[config.mk]
export PLATFORM = ihp-sg13g2
export DESIGN_NAME = apb_fsm_controller_flat
export DESIGN_NICKNAME = d
export VERILOG_FILES = /design/src/rtl/bridge_pkg.sv /design/src/rtl/apb_fsm_controller_if.sv /design/src/rtl/apb_sel_decode.sv /design/src/rtl/apb_fsm_controller.sv /design/src/flat_wrapper.sv
export SDC_FILE = /design/constraint.sdc
export NUM_CORES = 1
export LEC_CHECK = 0
export BUFFER_PORTS_ARGS = -buffer_cell sg13g2_buf_4
export CAP_MARGIN = 15
export CORE_ASPECT_RATIO = 1.75
export CORE_MARGIN = 20
export CORE_UTILIZATION = 30
export DETAILED_ROUTE_END_ITERATION = 6
export PLACE_DENSITY_LB_ADDON = 0.15
export SKIP_LAST_GASP = 1
export SLEW_MARGIN = 5
export SYNTH_ARGS = -nofsm -noshare
export SYNTH_HDL_FRONTEND = slang
export SYNTH_HIERARCHICAL = 1
export SYNTH_SLANG_ARGS = --single-unit
[constraint.sdc]
create_clock -name HCLK -period 1.8 [get_ports HCLK]
set_input_delay 0.09 -clock HCLK [delete_from_list [all_inputs] [get_ports HCLK]]
set_output_delay 0.09 -clock HCLK [all_outputs]
set_load 0.02 [all_outputs]
[src/rtl/bridge_pkg.sv]
// bridge_pkg: AHB-to-APB bridge FSM state encoding, APB address windows and PSEL one-hot codes
package bridge_pkg;
  localparam logic [2:0] ST_IDLE     = 3'd0;
  localparam logic [2:0] ST_WWAIT    = 3'd1;
  localparam logic [2:0] ST_READ     = 3'd2;
  localparam logic [2:0] ST_WRITE    = 3'd3;
  localparam logic [2:0] ST_WRITEP   = 3'd4;
  localparam logic [2:0] ST_RENABLE  = 3'd5;
  localparam logic [2:0] ST_WENABLE  = 3'd6;
  localparam logic [2:0] ST_WENABLEP = 3'd7;
  localparam int NWIN = 3;
  localparam logic [31:0] WIN_BASE  [NWIN] = '{32'h8000_0000, 32'h8400_0000, 32'h8800_0000};
  localparam logic [31:0] WIN_LIMIT [NWIN] = '{32'h83FF_FFFF, 32'h87FF_FFFF, 32'h8BFF_FFFF};
  localparam logic [2:0]  PSEL_ONEHOT [NWIN] = '{3'b001, 3'b010, 3'b100};
endpackage

[src/rtl/apb_fsm_controller_if.sv]
// apb_fsm_controller_if: AHB-slave-side inputs and APB master outputs of the bridge FSM; PREADY exists only with APB_PREADY_EN
interface apb_fsm_controller_if #(
  parameter int ADDR_W = 32,
  parameter int DATA_W = 32,
  parameter int NSLV   = 3
);
  logic              valid, HWRITE, HWRITEreg;
  logic [ADDR_W-1:0] HADDR, HADDR_1, HADDR_2;
  logic [DATA_W-1:0] HWDATA, HWDATA_1;
`ifdef APB_PREADY_EN
  logic              PREADY;
`endif
  logic [NSLV-1:0]   PSEL;
  logic              PENABLE, PWRITE, HREADYout;
  logic [ADDR_W-1:0] PADDR;
  logic [DATA_W-1:0] PWDATA;
  modport master (
`ifdef APB_PREADY_EN
    input PREADY,
`endif
    input valid, HWRITE, HWRITEreg, HADDR, HADDR_1, HADDR_2, HWDATA, HWDATA_1,
    output PSEL, PENABLE, PWRITE, PADDR, PWDATA, HREADYout
  );
  modport slave (
`ifdef APB_PREADY_EN
    output PREADY,
`endif
    output valid, HWRITE, HWRITEreg, HADDR, HADDR_1, HADDR_2, HWDATA, HWDATA_1,
    input PSEL, PENABLE, PWRITE, PADDR, PWDATA, HREADYout
  );
endinterface

[src/rtl/apb_sel_decode.sv]
// apb_sel_decode: combinational APB address -> one-hot PSEL, zero outside every window
module apb_sel_decode
  import bridge_pkg::*;
#(
  parameter int ADDR_W = 32,
  parameter int NSLV   = 3
) (
  input  logic [ADDR_W-1:0] addr,
  output logic [NSLV-1:0]   sel
);
  always_comb begin
    sel = '0;
    for (int i = 0; i < NWIN; i++)
      if (addr >= WIN_BASE[i] && addr <= WIN_LIMIT[i]) sel = NSLV'(PSEL_ONEHOT[i]);
  end
endmodule

[src/rtl/apb_fsm_controller.sv]
// apb_fsm_controller: AHB-to-APB bridge FSM driving registered APB master signals and HREADYout.
// APB_PREADY_EN adds a PREADY input that stretches access phases.
module apb_fsm_controller
  import bridge_pkg::*;
#(
  parameter int ADDR_W = 32,
  parameter int DATA_W = 32,
  parameter int NSLV   = 3
) (
  input logic HCLK,
  input logic HRESET,
  apb_fsm_controller_if.master bus
);
  logic [2:0]        state, state_d;
  logic [ADDR_W-1:0] paddr_d;
  logic [DATA_W-1:0] pwdata_d;
  logic [NSLV-1:0]   sel, psel_d;
  logic              penable_d, pwrite_d, hready_q, hready_d, ready, idle_like, wait_acc;
`ifdef APB_PREADY_EN
  assign ready = bus.PREADY;
`else
  assign ready = 1'b1;
`endif
  assign idle_like = state inside {ST_IDLE, ST_RENABLE, ST_WENABLE};
  assign wait_acc  = ~ready && (state inside {ST_RENABLE, ST_WENABLE, ST_WENABLEP});
  // a stalled access must hold off the AHB master in the very cycle PREADY is low
  assign bus.HREADYout = hready_q & ~wait_acc;
  apb_sel_decode #(.ADDR_W(ADDR_W), .NSLV(NSLV)) u_dec (.addr(paddr_d), .sel(sel));
  always_comb begin
    state_d   = state;
    paddr_d   = bus.PADDR;
    pwdata_d  = bus.PWDATA;
    pwrite_d  = bus.PWRITE;
    psel_d    = bus.PSEL;
    penable_d = 1'b0;
    hready_d  = 1'b1;
    if (wait_acc) begin
      penable_d = 1'b1;
      hready_d  = hready_q;
    end else if (idle_like) begin
      psel_d  = '0;
      state_d = bus.valid ? (bus.HWRITE ? ST_WWAIT : ST_READ) : ST_IDLE;
      if (bus.valid && !bus.HWRITE) begin
        paddr_d  = bus.HADDR;
        pwrite_d = 1'b0;
        psel_d   = sel;
        hready_d = 1'b0;
      end
    end else
      case (state)
        ST_WWAIT: begin
          state_d  = bus.valid ? ST_WRITEP : ST_WRITE;
          paddr_d  = bus.HADDR_1;
          pwdata_d = bus.HWDATA;
          pwrite_d = 1'b1;
          psel_d   = sel;
          hready_d = ~bus.valid;
        end
        ST_READ: begin
          state_d   = ST_RENABLE;
          penable_d = 1'b1;
        end
        ST_WRITE: begin
          state_d   = bus.valid ? ST_WENABLEP : ST_WENABLE;
          penable_d = 1'b1;
        end
        ST_WRITEP: begin
          state_d   = ST_WENABLEP;
          penable_d = 1'b1;
          hready_d  = 1'b0;
        end
        ST_WENABLEP: begin
          state_d  = !bus.HWRITEreg ? ST_READ : (bus.valid ? ST_WRITEP : ST_WRITE);
          paddr_d  = bus.HADDR_2;
          pwdata_d = bus.HWRITEreg ? bus.HWDATA_1 : bus.PWDATA;
          pwrite_d = bus.HWRITEreg;
          psel_d   = sel;
          hready_d = bus.HWRITEreg & ~bus.valid;
        end
        default: state_d = ST_IDLE;
      endcase
  end
  always_ff @(posedge HCLK or posedge HRESET)
    if (HRESET) begin
      state       <= ST_IDLE;
      bus.PSEL    <= '0;
      bus.PENABLE <= 1'b0;
      bus.PWRITE  <= 1'b0;
      bus.PADDR   <= '0;
      bus.PWDATA  <= '0;
      hready_q    <= 1'b1;
    end else begin
      state       <= state_d;
      bus.PSEL    <= psel_d;
      bus.PENABLE <= penable_d;
      bus.PWRITE  <= pwrite_d;
      bus.PADDR   <= paddr_d;
      bus.PWDATA  <= pwdata_d;
      hready_q    <= hready_d;
    end
endmodule

[src/flat_wrapper.sv]
// flat-port wrapper written by rule: the top's interface ports become plain ports
module apb_fsm_controller_flat import bridge_pkg::*;
#(
  parameter int ADDR_W = 32,
  parameter int DATA_W = 32,
  parameter int NSLV   = 3
)
  (HCLK, HRESET, bus_valid, bus_HWRITE, bus_HWRITEreg, bus_HADDR, bus_HADDR_1, bus_HADDR_2, bus_HWDATA, bus_HWDATA_1, bus_PSEL, bus_PENABLE, bus_PWRITE, bus_PADDR, bus_PWDATA, bus_HREADYout);
  apb_fsm_controller_if #(.ADDR_W(ADDR_W), .DATA_W(DATA_W), .NSLV(NSLV)) bus_i ();
  input logic HCLK;
  input logic HRESET;
  input wire logic [$bits(bus_i.valid)-1:0] bus_valid;
  input wire logic [$bits(bus_i.HWRITE)-1:0] bus_HWRITE;
  input wire logic [$bits(bus_i.HWRITEreg)-1:0] bus_HWRITEreg;
  input wire logic [$bits(bus_i.HADDR)-1:0] bus_HADDR;
  input wire logic [$bits(bus_i.HADDR_1)-1:0] bus_HADDR_1;
  input wire logic [$bits(bus_i.HADDR_2)-1:0] bus_HADDR_2;
  input wire logic [$bits(bus_i.HWDATA)-1:0] bus_HWDATA;
  input wire logic [$bits(bus_i.HWDATA_1)-1:0] bus_HWDATA_1;
  output wire logic [$bits(bus_i.PSEL)-1:0] bus_PSEL;
  output wire logic [$bits(bus_i.PENABLE)-1:0] bus_PENABLE;
  output wire logic [$bits(bus_i.PWRITE)-1:0] bus_PWRITE;
  output wire logic [$bits(bus_i.PADDR)-1:0] bus_PADDR;
  output wire logic [$bits(bus_i.PWDATA)-1:0] bus_PWDATA;
  output wire logic [$bits(bus_i.HREADYout)-1:0] bus_HREADYout;
  assign bus_i.valid = bus_valid;
  assign bus_i.HWRITE = bus_HWRITE;
  assign bus_i.HWRITEreg = bus_HWRITEreg;
  assign bus_i.HADDR = bus_HADDR;
  assign bus_i.HADDR_1 = bus_HADDR_1;
  assign bus_i.HADDR_2 = bus_HADDR_2;
  assign bus_i.HWDATA = bus_HWDATA;
  assign bus_i.HWDATA_1 = bus_HWDATA_1;
  assign bus_PSEL = bus_i.PSEL;
  assign bus_PENABLE = bus_i.PENABLE;
  assign bus_PWRITE = bus_i.PWRITE;
  assign bus_PADDR = bus_i.PADDR;
  assign bus_PWDATA = bus_i.PWDATA;
  assign bus_HREADYout = bus_i.HREADYout;
  apb_fsm_controller #(.ADDR_W(ADDR_W), .DATA_W(DATA_W), .NSLV(NSLV)) u_core (.HCLK(HCLK), .HRESET(HRESET), .bus(bus_i));
endmodule
==> reports/metrics.yaml <==
status: "finished, violations left"
violations: "max-fanout violations"
grt_pass1_vias: 4423
floorplan.initialDensity: 0.3059
clock_path_buffers: 2
r2r_end: "u_core/bus.PSEL[1]"
h-tree-depth: 4
place_hpwl_mm: 18.91
synthMuxAreaShare: 0.1618
r2r_cells: 9
port-buffer-count: 234
root_buffer: "buf_8"
post-route-period-util: 0.8337
clk_latency_ns: 0.30
worst_pin_slew_ns: 0.4445
synthCells: 393
insertedDiodeCount: 0
drive_above_1_share: 0.3761
fin_crit_ns: 1.501
grt_pass1_wl_mm: 33.57
drv_fanout: 1
finalCoreUtilization: 0.4917
hold_violations: 0
start_kind: "flop"
crit_top_cell: "buf_1"
crit_slowest_cell: "dfrbpq_1"
crit_buf_inv: 2
crit_path_end: "u_core/bus.PSEL[1]"
crit_type: "reg2reg"
grt_use_total: 0.07805
setup_viol: 0
critPathRequiredTime_ns: 1.97
routedWlPerCell_um: 31.88
synth_comb_area_leader: "multiplexers"
p_leak_uw: 0.8784
skew_ns: 0.007623
final.setup.tns_ns: 0
fmax_ghz: 0.6664
antenna_found_initial: 0
gr-total-overflow: 0
synth-xor-area-share: 0.001961
ys_seq_area_frac: 0.4832
synthSimpleGateAreaFrac: 0.1586
numClockSinks: 73
fin_hold_ws_ns: 0.002626
relSlewSlack: 0.8227
worstPathCellList: "buf_1, nand2b_1, a21oi_2, buf_1, o21ai_1, nand3_1, or2_1, nor4_1, a21o_1"
avgSynthCellArea_sq_um: 18.84
ant_nets: 0
rsz0062_at_grt: "no"
ys_warn_count: 5
chipWidth_um: 158.7
num-fill-cells: 1406
via_per_inst: 5.625
ir_worst_vdd_mv: 19.97
cts_tree: "built"
ios: 235
die_h_um: 247.8
hold_class: "in2reg"
vias: 3949
slew_violations: 0
layout_setup_ws_ns: 0.2994
core_area_sq_mm: 0.02420
worstPathArrival_ns: 1.67
grt_max_degree: 17
synth_compound_area_frac: 0.1094
ff2ff_setup_slack_ns: 0.30
dp_slack_ns: 0.3261
crit_start: "u_core/state[1]"
cts_buffers: 17
place.gp.congestion: 0.6036
drt-total-wl_mm: 22.38
ys_types: 26
nNetsFinal: 862
pwr_density_cell_mw_per_mm2: 794.2
r2r_start: "u_core/state[1]"
crit_fanout: 8
drt-pass1-iter-count: 4
drcViolationCount: 0
syn_area_sq_mm: 0.007403
end_kind: "flop"
die_area_sq_mm: 0.03934
cap_viol_max_count: 0
cts-resized-gates: 0
taps: 0
rows: 54
crit_family: "simple AND/OR/NAND/NOR gates"
path_clk_slew_ns: 0.03
synth_fp_nets: 558
worst-path-stages: 9
syn2layout_area_growth_pct: 60.73
drt_iter0_drc: 164
synth-seq-cells: 73
max_stage_delay_ns: 0.25
[cells in the mapped netlist]
| master | count | area [sq um] |
|---|---|---|
| nor2_2 | 2 | 21.77 |
| inv_1 | 7 | 38.10 |
| nor3_1 | 1 | 9.072 |
| nand2b_1 | 39 | 353.8 |
| nand2b_2 | 1 | 14.52 |
| xor2_1 | 1 | 14.52 |
| o21ai_1 | 36 | 326.6 |
| or2_1 | 2 | 18.14 |
| nor4_1 | 3 | 32.66 |
| buf_4 | 9 | 130.6 |
| a22oi_1 | 33 | 358.0 |
| buf_16 | 3 | 136.1 |
| mux2_1 | 66 | 1198 |
| buf_2 | 7 | 63.50 |
| nand2_1 | 4 | 29.03 |
| nand3_1 | 67 | 607.8 |
| buf_8 | 8 | 188.7 |
| nor2b_1 | 1 | 9.072 |
| a21oi_2 | 2 | 29.03 |
| dfrbpq_1 | 73 | 3576 |
| a21oi_1 | 5 | 45.36 |
| nor2_1 | 4 | 29.03 |
| buf_1 | 10 | 72.58 |
| nor2b_2 | 1 | 12.70 |
| and2_1 | 4 | 36.29 |
| a21o_1 | 4 | 50.80 |
[per-layer routing]
layer	GRT usage	routed length, um
Metal3	0.1224	10070
Metal5	0	0
Metal2	0.1990	11990
Metal4	0	317
[power breakdown]
part,switching (uW),internal (uW),total (uW)
Clock,568,1340,1910
Sequential,306,3320,3630
Combinational,1910,2000,3920
[registers in the layout, indices dropped and copies added (netlist names)]
| register | cells |
|---|---|
| u_core/bus.PWDATA | 32 |
| u_core/bus.PSEL | 3 |
| u_core/state | 3 |
| u_core/bus.PWRITE | 1 |
| u_core/hready_q | 1 |
| u_core/bus.PENABLE | 1 |
| u_core/bus.PADDR | 32 |
[cells in the final DEF (no fill, tap or decap)]
cell / count
a21oi_2: 2
inv_1: 14
o21ai_1: 36
buf_1: 56
a21oi_1: 5
nand2b_2: 1
nor4_1: 3
a21o_1: 4
nor3_1: 1
nor2b_1: 1
nor2b_2: 1
and2_1: 4
nor2_2: 2
buf_4: 236
a22oi_1: 33
nor2_1: 4
or2_1: 2
buf_8: 2
nand2_1: 4
xor2_1: 1
mux2_1: 66
nand3_1: 67
dlygate4sd3_1: 25
buf_16: 16
nand2b_1: 39
buf_2: 4
dfrbpq_1: 73
[metrics by stage]
step / power (uW) / std cells / instance area (sq um)
after floorplan: 6228 / 393 / 7403
after global placement: 7526 / 653 / 10700
after detailed placement: 7576 / 653 / 10700
after CTS: 9546 / 701 / 11880
after global routing: 9976 / 702 / 11900
final: 9450 / 702 / 11900
[worst min-delay path by stage]
stage / start / endpoint / slack (ns) / depth (start not counted)
floorplan: bus_valid / u_core/state[0] / 0.17 / 1
global placement: bus_HADDR[11] / u_core/bus.PADDR[11] / 0.28 / 3
detailed placement: bus_HADDR[15] / u_core/bus.PADDR[15] / 0.29 / 3
CTS: bus_HADDR[10] / u_core/bus.PADDR[10] / 0.001 / 3
global route: bus_HADDR[29] / u_core/bus.PADDR[29] / 0.01 / 3
finish: bus_HADDR[10] / u_core/bus.PADDR[10] / 0.003 / 3
[worst register-to-register path, stage by stage, from the launching register on]
cell,delay (ns)
dfrbpq_1,0.25
buf_1,0.16
nand2b_1,0.11
a21oi_2,0.04
buf_1,0.16
o21ai_1,0.13
nand3_1,0.12
or2_1,0.15
nor4_1,0.13
a21o_1,0.14
[kinds of logic after synthesis]
| group | count (synthesis) |
|---|---|
| xor gates and xnor gates | 1 |
| AOI/OAI and AO/OA | 80 |
| muxes | 66 |
| buffers and inverters | 44 |
| and+or+nand+nor | 129 |
| DFF | 73 |
[layout make-up]
class	instances	area [sq um]	area share
sequential	73	3576	0.3005
multi-input combinational	276	3197	0.2687
inverter	7	38.10	0.003202
timing repair buffer	322	4300	0.3614
clock inverter	7	38.10	0.003202
clock buffer	17	749.3	0.06298
[timing repair]
action                                 in CTS  in global routing
setup buffers                               0                  0
hold buffers                               24                  1
endpoints found under the hold margin      24                  1
Note: power is estimated with default switching activity, not from simulation.
